### src/rtl/mem_arbiter.sv
// Two-requester memory arbiter: grants the shared word memory to fetch or load/store,
// round-robin on conflict, and returns registered one-cycle completions.
module mem_arbiter #(
  parameter int unsigned WIDTH = 32
) (
  input  logic             clk,
  input  logic             rst,
  input  logic             i_req,
  input  logic [WIDTH-1:0] i_addr,
  output logic [WIDTH-1:0] i_rdata,
  output logic             i_done,
  input  logic             d_req,
  input  logic [WIDTH-1:0] d_addr,
  input  logic [WIDTH-1:0] d_wdata,
  input  logic             d_wstrobe,
  output logic [WIDTH-1:0] d_rdata,
  output logic             d_done,
  output logic [WIDTH-1:0] mem_addr,
  output logic [WIDTH-1:0] mem_wdata,
  output logic             mem_wstrobe,
  input  logic [WIDTH-1:0] mem_rdata,
  input  logic             mem_done,
  output logic             busy
);

  typedef enum logic [1:0] {
    IDLE    = 2'd0,
    GRANT_I = 2'd1,
    GRANT_D = 2'd2
  } state_e;

  state_e           state_q, state_d;
  logic             last_d_q, last_d_d;   // 1: data path won the most recent grant
  logic [WIDTH-1:0] addr_q, addr_d;
  logic [WIDTH-1:0] wdata_q, wdata_d;
  logic             wstrobe_q, wstrobe_d;
  logic             busy_q, busy_d;
  logic             i_done_q, i_done_d;
  logic             d_done_q, d_done_d;
  logic [WIDTH-1:0] i_rdata_q, i_rdata_d;
  logic [WIDTH-1:0] d_rdata_q, d_rdata_d;
  logic             grant_i, grant_d;

  // Next-state, payload capture and completion logic
  always_comb begin
    state_d   = state_q;
    last_d_d  = last_d_q;
    addr_d    = addr_q;
    wdata_d   = wdata_q;
    wstrobe_d = wstrobe_q;
    busy_d    = busy_q;
    i_done_d  = 1'b0;
    d_done_d  = 1'b0;
    i_rdata_d = i_rdata_q;
    d_rdata_d = d_rdata_q;
    grant_i   = 1'b0;
    grant_d   = 1'b0;

    unique case (state_q)
      IDLE: begin
        // On a tie the requester that did not win last time gets the memory
        grant_i = i_req && (!d_req || last_d_q);
        grant_d = d_req && (!i_req || !last_d_q);
        if (grant_i) begin
          state_d   = GRANT_I;
          last_d_d  = 1'b0;
          addr_d    = i_addr;
          wstrobe_d = 1'b0;
          busy_d    = 1'b1;
        end else if (grant_d) begin
          state_d   = GRANT_D;
          last_d_d  = 1'b1;
          addr_d    = d_addr;
          wdata_d   = d_wdata;
          wstrobe_d = d_wstrobe;
          busy_d    = 1'b1;
        end
      end
      GRANT_I: begin
        if (mem_done) begin
          state_d   = IDLE;
          i_rdata_d = mem_rdata;
          i_done_d  = 1'b1;
          wstrobe_d = 1'b0;
          busy_d    = 1'b0;
        end
      end
      GRANT_D: begin
        if (mem_done) begin
          state_d   = IDLE;
          d_rdata_d = mem_rdata;
          d_done_d  = 1'b1;
          wstrobe_d = 1'b0;
          busy_d    = 1'b0;
        end
      end
      default: begin
        state_d   = IDLE;
        wstrobe_d = 1'b0;
        busy_d    = 1'b0;
      end
    endcase
  end

  // State and output registers; reset abandons any access in flight
  always_ff @(posedge clk or posedge rst) begin
    if (rst) begin
      state_q   <= IDLE;
      last_d_q  <= 1'b1;
      addr_q    <= '0;
      wdata_q   <= '0;
      wstrobe_q <= 1'b0;
      busy_q    <= 1'b0;
      i_done_q  <= 1'b0;
      d_done_q  <= 1'b0;
      i_rdata_q <= '0;
      d_rdata_q <= '0;
    end else begin
      state_q   <= state_d;
      last_d_q  <= last_d_d;
      addr_q    <= addr_d;
      wdata_q   <= wdata_d;
      wstrobe_q <= wstrobe_d;
      busy_q    <= busy_d;
      i_done_q  <= i_done_d;
      d_done_q  <= d_done_d;
      i_rdata_q <= i_rdata_d;
      d_rdata_q <= d_rdata_d;
    end
  end

  assign mem_addr    = addr_q;
  assign mem_wdata   = wdata_q;
  assign mem_wstrobe = wstrobe_q;
  assign busy        = busy_q;
  assign i_done      = i_done_q;
  assign d_done      = d_done_q;
  assign i_rdata     = i_rdata_q;
  assign d_rdata     = d_rdata_q;

endmodule
### config.mk
export PLATFORM = ihp-sg13g2
export DESIGN_NAME = mem_arbiter
export DESIGN_NICKNAME = d
export VERILOG_FILES = /design/src/rtl/mem_arbiter.sv
export SDC_FILE = /design/constraint.sdc
export NUM_CORES = 1
export LEC_CHECK = 0
export BUFFER_PORTS_ARGS = -buffer_cell sg13g2_buf_2
export CAP_MARGIN = 20
export CORE_MARGIN = 20
export CORE_UTILIZATION = 35
export CTS_BUF_LIST = sg13g2_buf_4 sg13g2_buf_8
export DETAILED_ROUTE_END_ITERATION = 8
export GPL_TIMING_DRIVEN = 1
export PLACE_DENSITY = 0.65
export SLEW_MARGIN = 20
export SYNTH_ARGS = -nofsm -noshare
export SYNTH_HDL_FRONTEND = slang
export SYNTH_SLANG_ARGS = --single-unit
### constraint.sdc
create_clock -name clk -period 9.2 [get_ports clk]
set_clock_uncertainty 0.05 [all_clocks]
set_input_delay 1.84 -clock clk [delete_from_list [all_inputs] [get_ports clk]]
set_output_delay 1.84 -clock clk [all_outputs]
set_load 0.02 [all_outputs]
==> Word level (Yosys, flattened, before mapping) <==
Index checks and enable logic that the tools add are counted.
{ "classes": {"bitwise": 1, "n_reduce_logical": 15, "eq_ne": 4, "n_mux": 17} }
{ "ops": {"columns": ["cell", "n"], "rows": [
  ["2-to-1 mux 32 bit", 2],
  ["2-to-1 mux 1 bit", 9],
  ["AND reduction 2 bit", 4],
  ["2-to-1 mux 2 bit", 3],
  ["case mux 1 bit (2 select lines)", 2],
  ["case mux 2 bit (2 select lines)", 1],
  ["zero test 1 bit", 3],
  ["inequality test 3 bit, second input constant", 1],
  ["AND reduction 3 bit", 1],
  ["== test 2 x 1 -> 1 bit, second input constant", 1],
  ["== test 2 bit, second input constant", 1],
  ["logical AND 1 bit", 2],
  ["zero test 2 bit", 1],
  ["logical OR 1 bit", 2],
  ["inequality test 2 x 1 -> 1 bit, second input constant", 1],
  ["nonzero test 2 bit", 1],
  ["OR reduction 2 bit", 1],
  ["inverter 1 bit", 1]
]} }
{ "totals": {"elab_cells": 47, "input_bits": 134, "out_inout_bits": 132, "register_bits": 135} }

==> Logic depth before layout (Yosys ltp) <==
Gate-level depths: netlist (run 1).
{ "logic_depth": {"word_depth": 6, "mapped_depth": 6, "ltp_nobuf": 3} }

==> Worst setup path before layout (run 1) <==
Ideal clock, no wire load.
{ "synth_timing": {"path_type": "input to register", "from": "input port i_req", "to": "register wdata_q[10], in the netlist mem_wdata[10]", "n_path_buf": 3, "t_required_ns": 9.028, "stages": 6, "setup_time_ns": 0.122, "setup_slack_ns": 6.642, "t_arrival_ns": 2.386, "path_cell_list": "buf_8 > nand2b_1 > nand3_1 > buf_4 > buf_16 > mux2_1"} }
{ "synth_between": {"elab_chain_len": 4, "word_cells_on_any_way": 6, "cone_classes": "bitwise: 1; reduce/logical: 5"} }
{ "synth_lines": {"columns": ["item", "line_no", "text"], "rows": [
  ["start: declaration", "8", "input logic i_req,"],
  ["zero test 1 bit", "63", "grant_d = d_req && (!i_req || !last_d_q);"],
  ["logical OR 1 bit", "63", null],
  ["logical AND 1 bit", "63", null],
  ["AND reduction 3 bit (no line) (*)", null, null],
  ["end signal: assignment", "122", "wdata_q <= wdata_d;"],
  ["end: declaration", "35", "logic [WIDTH-1:0] wdata_q, wdata_d;"]
]} }
Every way passes the cells marked *; elsewhere a longest branch is shown, timed or not.
A chain may end at the register's enable or synchronous reset.

==> Worst setup path after layout (run 1) <==
{ "layout_timing": {"from": "input port i_req", "to": "register addr_q[5], in the netlist mem_addr[5]"} }
{ "layout_between": {"elab_chain_len": 5, "word_cells_on_any_way": 7, "cone_classes": "mux: 1; reduce/logical: 6"} }
{ "layout_lines": {"columns": ["item", "line_no", "text"], "rows": [
  ["zero test 1 bit", "63", null],
  ["logical OR 1 bit", "63", null],
  ["logical AND 1 bit", "63", null],
  ["nonzero test 2 bit (no line)", null, null],
  ["AND reduction 2 bit (no line)", null, null],
  ["end signal: assignment", "121", "addr_q <= addr_d;"],
  ["end: declaration", "34", "logic [WIDTH-1:0] addr_q, addr_d;"]
]} }
Several ways; a longest one is shown, not always the timed one.

==> results of run 1 <==
## final timing paths
path                                     startpoint                        end  slack, ns
setup / recovery                              i_req    mem_addr[5]$_DFFE_PP0P_       6.30
hold / removal             mem_addr[24]$_DFFE_PP0P_   mem_addr[24]$_DFFE_PP0P_       0.25
setup reg to reg             state_q[1]$_DFFE_PP0P_     i_rdata[6]$_DFFE_PP0P_       7.62
hold reg to reg            mem_addr[24]$_DFFE_PP0P_   mem_addr[24]$_DFFE_PP0P_       0.25
max in group asynchronous                       rst   mem_addr[10]$_DFFE_PP0P_       6.31
min in group asynchronous                       rst  mem_wdata[15]$_DFFE_PP0P_       1.80
## registers in the layout, indices dropped and copies added (netlist names)
signal,flops
i_rdata,32
d_done,1
i_done,1
mem_addr,32
state_q,2
busy,1
mem_wdata,32
d_rdata,32
mem_wstrobe,1
last_d_q,1
## tightest hold or removal path: stages, from the launching register on
cell,delay [ns]
dfrbpq_1,0.17
inv_1,0.03
a22oi_1,0.05
## metal layers
| layer | track usage (%) | up-vias | wire, um | part of all wire [%] |
|---|---|---|---|---|
| Metal1 | - | 2463 | - | - |
| Metal4 | 0 | 0 | 337 | 1.2 |
| Metal5 | 0 | - | 0 | 0 |
| Metal3 | 13.4 | 66 | 13300 | 49 |
| Metal2 | 17.9 | 2201 | 13700 | 50 |
## where the power goes
group / internal (W) / total, W / switching, W
clock: 0.000391 / 0.000583 / 0.000191
sequential: 0.00120 / 0.00130 / 0.000105
combinational: 0.000358 / 0.000782 / 0.000424
total: 0.00194 / 0.00266 / 0.000719
## layout by cell type, fill, tap and decap left out, drive strengths merged, types with 2 or more instances in the layout
| cell type | instances |
|---|---|
| buf | 384 |
| dfrbpq | 135 |
| mux2 | 96 |
| inv | 45 |
| o21ai | 37 |
| and2 | 33 |
| a221oi | 32 |
| a22oi | 32 |
| nand2 | 4 |
| nor3 | 3 |
| nand2b | 3 |
| nor2b | 2 |
| nand3 | 2 |
| nor2 | 2 |
## final cells by class
| class | count | area, um2 | share of cell area, % |
|---|---|---|---|
| Inverter | 38 | 207 | 1.45 |
| Timing Repair Buffer | 335 | 2910 | 20.4 |
| Clock inverter | 7 | 38.1 | 0.266 |
| Sequential cell | 135 | 6610 | 46.3 |
| Multi-Input combinational cell | 250 | 3370 | 23.6 |
| Clock buffer | 49 | 1160 | 8.08 |
## cell families after synthesis
logic type             Yosys count  synth area share [%]
flip-flops                     135                  61.2
AO/OA/AOI/OAI                  103                  10.8
multiplexers                    96                  16.1
buffers and inverters           82                  7.67
AND/OR/NAND/NOR                 51                  4.26
## cells in the mapped netlist
cell type	count	area, um2
nand2_2	1	10.9
a22oi_1	32	347
buf_8	5	118
nor2_1	1	7.26
or2_1	1	9.07
a221oi_1	32	464
mux2_1	96	1740
inv_1	38	207
nor3_1	3	27.2
nand3_1	2	18.1
buf_4	9	131
a21oi_1	1	9.07
buf_16	3	136
nor2b_1	2	18.1
nand2_1	3	21.8
a21o_1	1	12.7
o21ai_1	37	336
buf_2	23	209
and2_1	33	299
dfrbpq_1	135	6610
buf_1	4	29.0
nand4_1	1	10.9
nand2b_1	3	27.2
nor2_2	1	10.9
## stage by stage
stage | worst slack, ns | total power (W) | utilization (%) | cell area, um2
4_1_cts | 6.30 | 0.00269 | 48.0 | 14300
3_5_place_dp | 5.97 | 0.00210 | 44.0 | 13100
6_report | 6.30 | 0.00266 | 48.0 | 14300
2_1_floorplan | 4.80 | 0.00179 | - | 10800
5_1_grt | 6.20 | 0.00279 | 48.0 | 14300
3_3_place_gp | 6.04 | 0.00209 | 44.0 | 13100
==> key figures, run 1 <==
Clocking
  – CTS buffer count: 49
  – Root Driver: buf_8
  – Clock Sink Count: 135
  – CTS tree: built
  – # resized after CTS: 0
  – Worst skew pair latency: 0.30 ns
  – CTS Buffer Depth: 3
  – Htree depth: 5
  – Hold_buf cts: 0
  – Clk pin slew, worst setup/hold paths: 0.03 ns
  – Setup bufs post-CTS: 0

Floorplanning
  – Starting Density: 36.3%
  – Row count: 45
  – I/O Pins: 266
  – Die Width: 216 um
  – Die area: 46600 um2
  – Tap cell count: 0
  – Die Span Y: 216 um
  – Total core area: 29800 um2

Drt
  – Routed WL per cell: 33.6 um
  – Vias per cell: 5.81
  – Drt drc: 0
  – Routed WL: 27400 um
  – Total number of vias: 4730
  – Initial DRC Count: 190
  – Post-DRT Antenna Nets: 0
  – DR pass1 iterations: 4

Synthesis
  – Post-Synthesis Cell Area: 10800 um2
  – Sequential-to-total area share from yosys stat: 61.2%
  – Synth cell types: 24
  – Synthesized area per cell: 23.2 um2
  – Syn nets: 601
  – Post-Syn Instances: 467
  – Yosys warns: 1
  – FF+latch count, synth: 135

STA
  – Slew HR: 82.9%
  – Fin crit period: 2.90 ns
  – Hold slack: 0.249 ns
  – Worst-Margin Slew: 0.429 ns
  – Final setup fails: 0
  – Unrepaired setup endpoints after global routing: no
  – Max-fanout violation count: 1
  – Max Clock Freq: 0.345 GHz
  – TNS Setup: 0 ns
  – Period utilization: 31.5%
  – Final Slew Violations: 0
  – Final hold vios: 0

Layout
  – Area growth syn-to-layout: 32.2%
  – # diodes: 0
  – Share of cells above drive strength 1: 38.8%
  – Finished Layout Cells: 814
  – # nets final: 943
  – Fillers: 1684

Critical path
  – CP Depth: 9
  – Worst setup EP type: flip-flop
  – Setup CP Type: input port to flip-flop
  – Worst r2r path cells: 6
  – CP Launch Type: input port
  – CP max stage cell: buf_1
  – Critical Path Most Common Cell: buf_1
  – Worst path buffer plus inverter count: 7
  – CP Cell Sequence: buf_2 -> buf_1 -> inv_1 -> buf_1 -> buf_1 -> buf_1 -> buf_1 -> a221oi_1 -> a22oi_1
  – WP data arrival: 3.02 ns
  – Crit-path max FO: 8
  – WP data required: 9.32 ns
  – Max incr delay on CP: 0.20 ns
  – Dominant delay contributor by cell family on the critical path: buffers and inverters

Power
  – P per Cell Area: 186 nW/um2
  – Leakage: 1080 nW
  – Maximum vdd drop: 2.70 mV

Place
  – IO buf count: 265
  – Number of placed cells counting well taps: 758
  – Placed wire-length estimate: 22300 um
  – Placer's final routability congestion estimate: 0.591

Status
  – Failing checks: fanout limit
  – Status: finished, violations left

GRT
  – Pin count of the biggest net entering global routing: 17
  – Grt ovf: 0
  – Antenna violations before repair: 0
  – Total GRT Usage: 7.70%
  – Vias in the first global route: 5314
  – First-pass GRT wire length: 39700 um

Min path
  – Worst hold path cell count: 2
  – Class of the worst hold path: flip-flop to flip-flop

Flow run
  – Max Cap Viol: 0
Note: power is estimated with default switching activity, not from simulation.
==> run 2, diff against run 1 <==
--- a/config.mk
+++ b/config.mk
@@ -12,7 +12,7 @@
 export CTS_BUF_LIST = sg13g2_buf_4 sg13g2_buf_8
 export DETAILED_ROUTE_END_ITERATION = 8
 export GPL_TIMING_DRIVEN = 1
-export PLACE_DENSITY = 0.65
+export PLACE_DENSITY = 0.67
 export SLEW_MARGIN = 20
 export SYNTH_ARGS = -nofsm -noshare
 export SYNTH_HDL_FRONTEND = slang
==> constraint.sdc (replaced) <==
create_clock -name clk -period 2.5 [get_ports clk]
set_clock_uncertainty 0.05 [all_clocks]
set_input_delay 0.5 -clock clk [delete_from_list [all_inputs] [get_ports clk]]
set_output_delay 0.5 -clock clk [all_outputs]
set_load 0.02 [all_outputs]
==> key figures, run 2 (synthesized netlist as in run 1, its figures left out) <==
Clocking
  – Htree depth: 5
  – CTS buffer count: 49
  – CTS Buffer Depth: 3
  – Clk pin slew, worst setup/hold paths: 0.02 ns
  – Setup bufs post-CTS: 0
  – Root Driver: buf_8
  – # resized after CTS: 0
  – Clock Sink Count: 135
  – CTS tree: built
  – Hold_buf cts: 0
  – Worst skew pair latency: 0.29 ns

STA
  – Final Slew Violations: 0
  – Worst-Margin Slew: 0.356 ns
  – Worst Setup Slack, final: 1.12 ns
  – Max-fanout violation count: 1
  – Slew HR: 85.8%
  – Fin crit period: 1.38 ns
  – Period utilization: 55.4%
  – Final setup fails: 0
  – Max Clock Freq: 0.722 GHz
  – TNS Setup: 0 ns
  – Unrepaired setup endpoints after global routing: no
  – Final hold vios: 0

Power
  – Seq pwr share: 48.7%
  – Sw power: 0.00261 W
  – Net Sw Frac: 26.7%
  – Comb power frac: 29.6%
  – Maximum vdd drop: 5.96 mV
  – Pint: 0.00716 W
  – Leakage: 1070 nW
  – P per Cell Area: 682 nW/um2
  – Clock power frac: 21.7%

Critical path
  – WP data required: 2.63 ns
  – CP Launch Type: input port
  – CP startpoint: i_req
  – Crit-path max FO: 8
  – FF-to-FF End: d_rdata[3]$_DFFE_PP0P_
  – Worst Setup EP: mem_wdata[21]$_DFFE_PP0P_
  – Worst R2R Setup Slack: 1.12 ns
  – Worst r2r path cells: 5
  – WP data arrival: 1.51 ns
  – Worst reg2reg path startpoint: state_q[1]$_DFFE_PP0P_
  – Worst setup EP type: flip-flop
  – Setup CP Type: input port to flip-flop

Floorplanning
  – Die Span Y: 216 um
  – I/O Pins: 266
  – Row count: 45
  – Total core area: 29800 um2
  – Die Width: 216 um
  – Tap cell count: 0
  – Die area: 46600 um2
  – Starting Density: 36.3%

Drt
  – DR pass1 iterations: 4
  – Routed WL per cell: 32.4 um
  – Total number of vias: 4692
  – Initial DRC Count: 171
  – Drt drc: 0
  – Post-DRT Antenna Nets: 0
  – Vias per cell: 5.72
  – Routed WL: 26500 um

Layout
  – Commonest non-fill, non-tap cell in the layout: buf_2
  – # nets final: 949
  – Area growth syn-to-layout: 32.7%
  – Most frequent cells in the layout: buf_2, dfrbpq_1, mux2_1
  – Share of cells above drive strength 1: 38.9%
  – Final Cell Area: 14300 um2
  – # diodes: 0

Status
  – Status: finished, violations left
  – Failing checks: fanout limit

Place
  – Place WS: 0.797 ns
  – Placed wire-length estimate: 21500 um
  – Placed cell areas: 13200 um2
  – Placer's final routability congestion estimate: 0.590
  – IO buf count: 265

GRT
  – Pin count of the biggest net entering global routing: 17
  – Antenna violations before repair: 0
  – Vias in the first global route: 5256
  – Grt ovf: 0
  – First-pass GRT wire length: 38600 um
  – Total GRT Usage: 7.53%

Flow run
  – Max Cap Viol: 0

Min path
  – Class of the worst hold path: flip-flop to flip-flop
-- run 2: power by group through the flow --
stage / clock network [W] / logic [W] / registers [W]
floorplan: 0 / 0.00125 / 0.00531
global placement: 0 / 0.00290 / 0.00477
detailed placement: 0 / 0.00292 / 0.00478
CTS: 0.00216 / 0.00292 / 0.00478
global route: 0.00227 / 0.00312 / 0.00485
finish: 0.00212 / 0.00289 / 0.00476
-- run 2: stage by stage --
step | std cells | hold WS, ns | util (%) | total power, W
floorplan | 467 | 0.267 | - | 0.00656
global placement | 764 | 0.235 | 44.1 | 0.00767
detailed placement | 764 | 0.239 | 44.1 | 0.00770
CTS | 820 | 0.248 | 48.1 | 0.00985
global route | 820 | 0.264 | 48.1 | 0.0102
finish | 820 | 0.243 | 48.1 | 0.00978
-- run 2: final cells by class --
cell class | count | area (um2)
timing repair buffer | 341 | 2960
sequential | 135 | 6610
clock inverter | 7 | 38.1
multi-input combinational | 250 | 3370
fill | 1714 | 15500
clock buffer | 49 | 1160
inverter | 38 | 209
-- run 2: worst min path at each step --
stage                                        start                       end  slack [ns]  depth (start not counted)
final                     mem_addr[24]$_DFFE_PP0P_  mem_addr[24]$_DFFE_PP0P_        0.24                          2
after global routing       mem_addr[6]$_DFFE_PP0P_   mem_addr[6]$_DFFE_PP0P_        0.26                          2
after CTS                  mem_addr[0]$_DFFE_PP0P_   mem_addr[0]$_DFFE_PP0P_        0.25                          2
after detailed placement          busy$_DFFE_PP0P_          busy$_DFFE_PP0P_        0.24                          2
after global placement     mem_addr[7]$_DFFE_PP0P_   mem_addr[7]$_DFFE_PP0P_        0.24                          2
after floorplan               last_d_q$_DFFE_PP1P_      last_d_q$_DFFE_PP1P_        0.27                          1
-- run 2: critical path: stages --
cell and delay, ns:
buf_2 0.11, nand2b_1 0.09, nand3_1 0.12, buf_1 0.22
buf_1 0.26, mux2_1 0.21
-- run 2: layer usage --
metal | track usage (%) | wire [um]
Metal5 | 0 | 0
Metal3 | 13.5 | 13400
Metal4 | 0 | 210
Metal2 | 16.9 | 13000
==> run 3, diff against run 2 <==
--- a/config.mk
+++ b/config.mk
@@ -5,6 +5,7 @@
 export SDC_FILE = /design/constraint.sdc
 export NUM_CORES = 1
 export LEC_CHECK = 0
+export ABC_AREA = 1
 export BUFFER_PORTS_ARGS = -buffer_cell sg13g2_buf_2
 export CAP_MARGIN = 20
 export CORE_MARGIN = 20
@@ -12,7 +13,7 @@
 export CTS_BUF_LIST = sg13g2_buf_4 sg13g2_buf_8
 export DETAILED_ROUTE_END_ITERATION = 8
 export GPL_TIMING_DRIVEN = 1
-export PLACE_DENSITY = 0.67
+export PLACE_DENSITY = 0.65
 export SLEW_MARGIN = 20
 export SYNTH_ARGS = -nofsm -noshare
 export SYNTH_HDL_FRONTEND = slang
==> constraint.sdc (replaced) <==
create_clock -name clk -period 1.3 [get_ports clk]
set_clock_uncertainty 0.05 [all_clocks]
set_input_delay 0.26 -clock clk [delete_from_list [all_inputs] [get_ports clk]]
set_output_delay 0.26 -clock clk [all_outputs]
set_load 0.02 [all_outputs]
==> key figures, run 3 <==
Clocking
  – Clk pin slew, worst setup/hold paths: 0.03 ns
  – CTS tree: built
  – Setup bufs post-CTS: 0
  – # resized after CTS: 0
  – CTS Buffer Depth: 3
  – Root Driver: buf_8
  – CTS buffer count: 49
  – Htree depth: 5
  – Hold_buf cts: 0
  – Worst skew pair latency: 0.30 ns
  – Clock Sink Count: 135

Synthesis
  – Syn nets: 799
  – Post-Synthesis Cell Area: 11100 um2
  – Post-synth top flop: dfrbpq_1
  – Main combinational cell family by area after synthesis: simple AND/OR/NAND/NOR gates
  – Yosys top cell area share: 59.7%
  – Commonest cells in the netlist: nand2_1, dfrbpq_1, nand3_1
  – Compound-cell area share of the yosys netlist: 5.52%
  – Synth cell types: 16
  – Cell with the most instances after synthesis: nand2_1
  – Sequential-to-total area share from yosys stat: 59.7%
  – Post-synthesis xor/xnor area fraction: 0%
  – Area leader, netlist: dfrbpq_1
  – Mux contribution to synthesized area: 0%
  – Post-Syn Instances: 665
  – Synthesized area per cell: 16.7 um2
  – Yosys warns: 1
  – Top cells by area, synth: dfrbpq_1, nand2_1, nand3_1
  – Simple-Gate Fraction of Synth Area: 26.7%
  – FF+latch count, synth: 135

Drt
  – Drt drc: 0
  – DR pass1 iterations: 4
  – Total number of vias: 5440
  – Initial DRC Count: 169
  – Routed WL: 27900 um
  – Post-DRT Antenna Nets: 0
  – Routed WL per cell: 27.0 um
  – Vias per cell: 5.26

Floorplanning
  – I/O Pins: 266
  – Total core area: 30900 um2
  – Row count: 46
  – Die Width: 218 um
  – Tap cell count: 0
  – Starting Density: 35.9%
  – Die area: 47500 um2
  – Die Span Y: 218 um

Place
  – Placed cell areas: 13800 um2
  – IO buf count: 265
  – Placed wire-length estimate: 22700 um
  – Placer's final routability congestion estimate: 0.602
  – Number of placed cells counting well taps: 979

Power
  – Maximum vdd drop: 20.0 mV
  – P per Cell Area: 1230 nW/um2
  – Pwr Total: 0.0185 W
  – Leakage: 1090 nW

GRT
  – GR peak layer: Metal2
  – GR Metal3 Demand/Resource: 14.3%
  – Antenna violations before repair: 0
  – Vias in the first global route: 5932
  – First-pass GRT wire length: 42000 um
  – Total GRT Usage: 7.82%
  – Grt Metal2 use: 17.3%
  – Pin count of the biggest net entering global routing: 17
  – Grt ovf: 0
  – GR Metal4 Demand/Resource: 0%

Layout
  – Fillers: 1850
  – # nets final: 1164
  – Final Cell Area: 15000 um2
  – Most frequent cells in the layout: buf_2, nand2_1, dfrbpq_1
  – Commonest non-fill, non-tap cell in the layout: buf_2
  – Layout Utilization: 48.7%
  – Share of cells above drive strength 1: 39.1%
  – # diodes: 0
  – Finished Layout Cells: 1035
  – Area growth syn-to-layout: 35.5%

Critical path
  – WP data arrival: 1.32 ns
  – Setup CP Type: flip-flop to flip-flop
  – CP Launch Type: flip-flop
  – WP data required: 1.43 ns
  – Crit-path max FO: 8
  – Worst setup EP type: flip-flop

STA
  – Period utilization: 91.5%
  – Max-fanout violation count: 1
  – Fin crit period: 1.19 ns
  – Final setup fails: 0
  – Slew HR: 84.5%
  – Final hold vios: 0
  – Unrepaired setup endpoints after global routing: no
  – Worst-Margin Slew: 0.389 ns
  – TNS Setup: 0 ns
  – Final Slew Violations: 0
  – Max Clock Freq: 0.840 GHz

Flow run
  – Max Cap Viol: 0

Min path
  – Class of the worst hold path: input port to flip-flop

Status
  – Failing checks: fanout limit
  – Status: finished, violations left
run 3: cell types whose count changed after synthesis, moves of 11 or more:
| cell | before | now |
|---|---|---|
| nand2_1 | 3 | 146 |
| nand3_1 | 2 | 101 |
| buf_1 | 4 | 15 |
| a22oi_1 | 32 | 0 |
| and2_1 | 33 | 0 |
| nand2b_1 | 3 | 32 |
| o21ai_1 | 37 | 66 |
| mux2_1 | 96 | 0 |
| inv_1 | 38 | 72 |
| a221oi_1 | 32 | 0 |
| nand2_2 | 1 | 60 |
run 3: power breakdown:
| part | total, W | switching [W] | internal [W] |
|---|---|---|---|
| clock | 0.00412 | 0.00135 | 0.00277 |
| combinational | 0.00540 | 0.00328 | 0.00211 |
| sequential | 0.00902 | 0.000710 | 0.00831 |
run 3: critical path: stages, from the launching register on:
cell	delay, ns
dfrbpq_1	0.21
nor2_2	0.12
inv_2	0.06
nor2b_2	0.07
buf_1	0.17
buf_1	0.20
nand3_1	0.14
nand2_2	0.05
run 3: cell type report:
type                            count  area, um2  share of cell area, %
Sequential cell                   135       6610                   44.0
Multi-Input combinational cell    411       3580                   23.8
Timing Repair Buffer              360       3240                   21.5
Clock buffer                       49       1160                   7.69
Inverter                           73        405                   2.69
Clock inverter                      7       38.1                  0.254
run 3: layer usage:
metal	wire length, um	share of wire [%]	vias to the layer above
Metal1	-	-	2947
Metal2	13400	48	2445
Metal3	14200	51	48
Metal4	263	0.94	0
Metal5	0	0	-
run 3: final timing paths:
kind,to,start,slack [ns],depth (start not counted)
worst max-delay path,mem_wdata[25]$_DFFE_PP0P_,state_q[0]$_DFFE_PP0P_,0.11,7
worst min-delay path,mem_wdata[11]$_DFFE_PP0P_,d_wdata[11],0.09,3
worst max register to register,mem_wdata[25]$_DFFE_PP0P_,state_q[0]$_DFFE_PP0P_,0.11,7
worst min register to register,i_rdata[13]$_DFFE_PP0P_,i_rdata[13]$_DFFE_PP0P_,0.24,2
max in group asynchronous,i_rdata[20]$_DFFE_PP0P_,rst,0.65,4
min in group asynchronous,d_rdata[13]$_DFFE_PP0P_,rst,0.24,3
run 3: cell families (layout without fill, tap and decap cells):
kind of cell / count (synthesis) / after routing
AO/OA/AOI/OAI: 67 / 67
flip-flops: 135 / 135
AND/OR/NAND/NOR: 344 / 344
buffers and inverters: 119 / 489
run 3: metrics by stage:
step           worst slack (ns)  hold slack [ns]
6_report                  0.110           0.0874
5_1_grt                  0.0550           0.0601
4_1_cts                   0.121           0.0663
3_5_place_dp             0.0737            0.230
3_3_place_gp             0.0975            0.227
2_1_floorplan             0.195            0.239
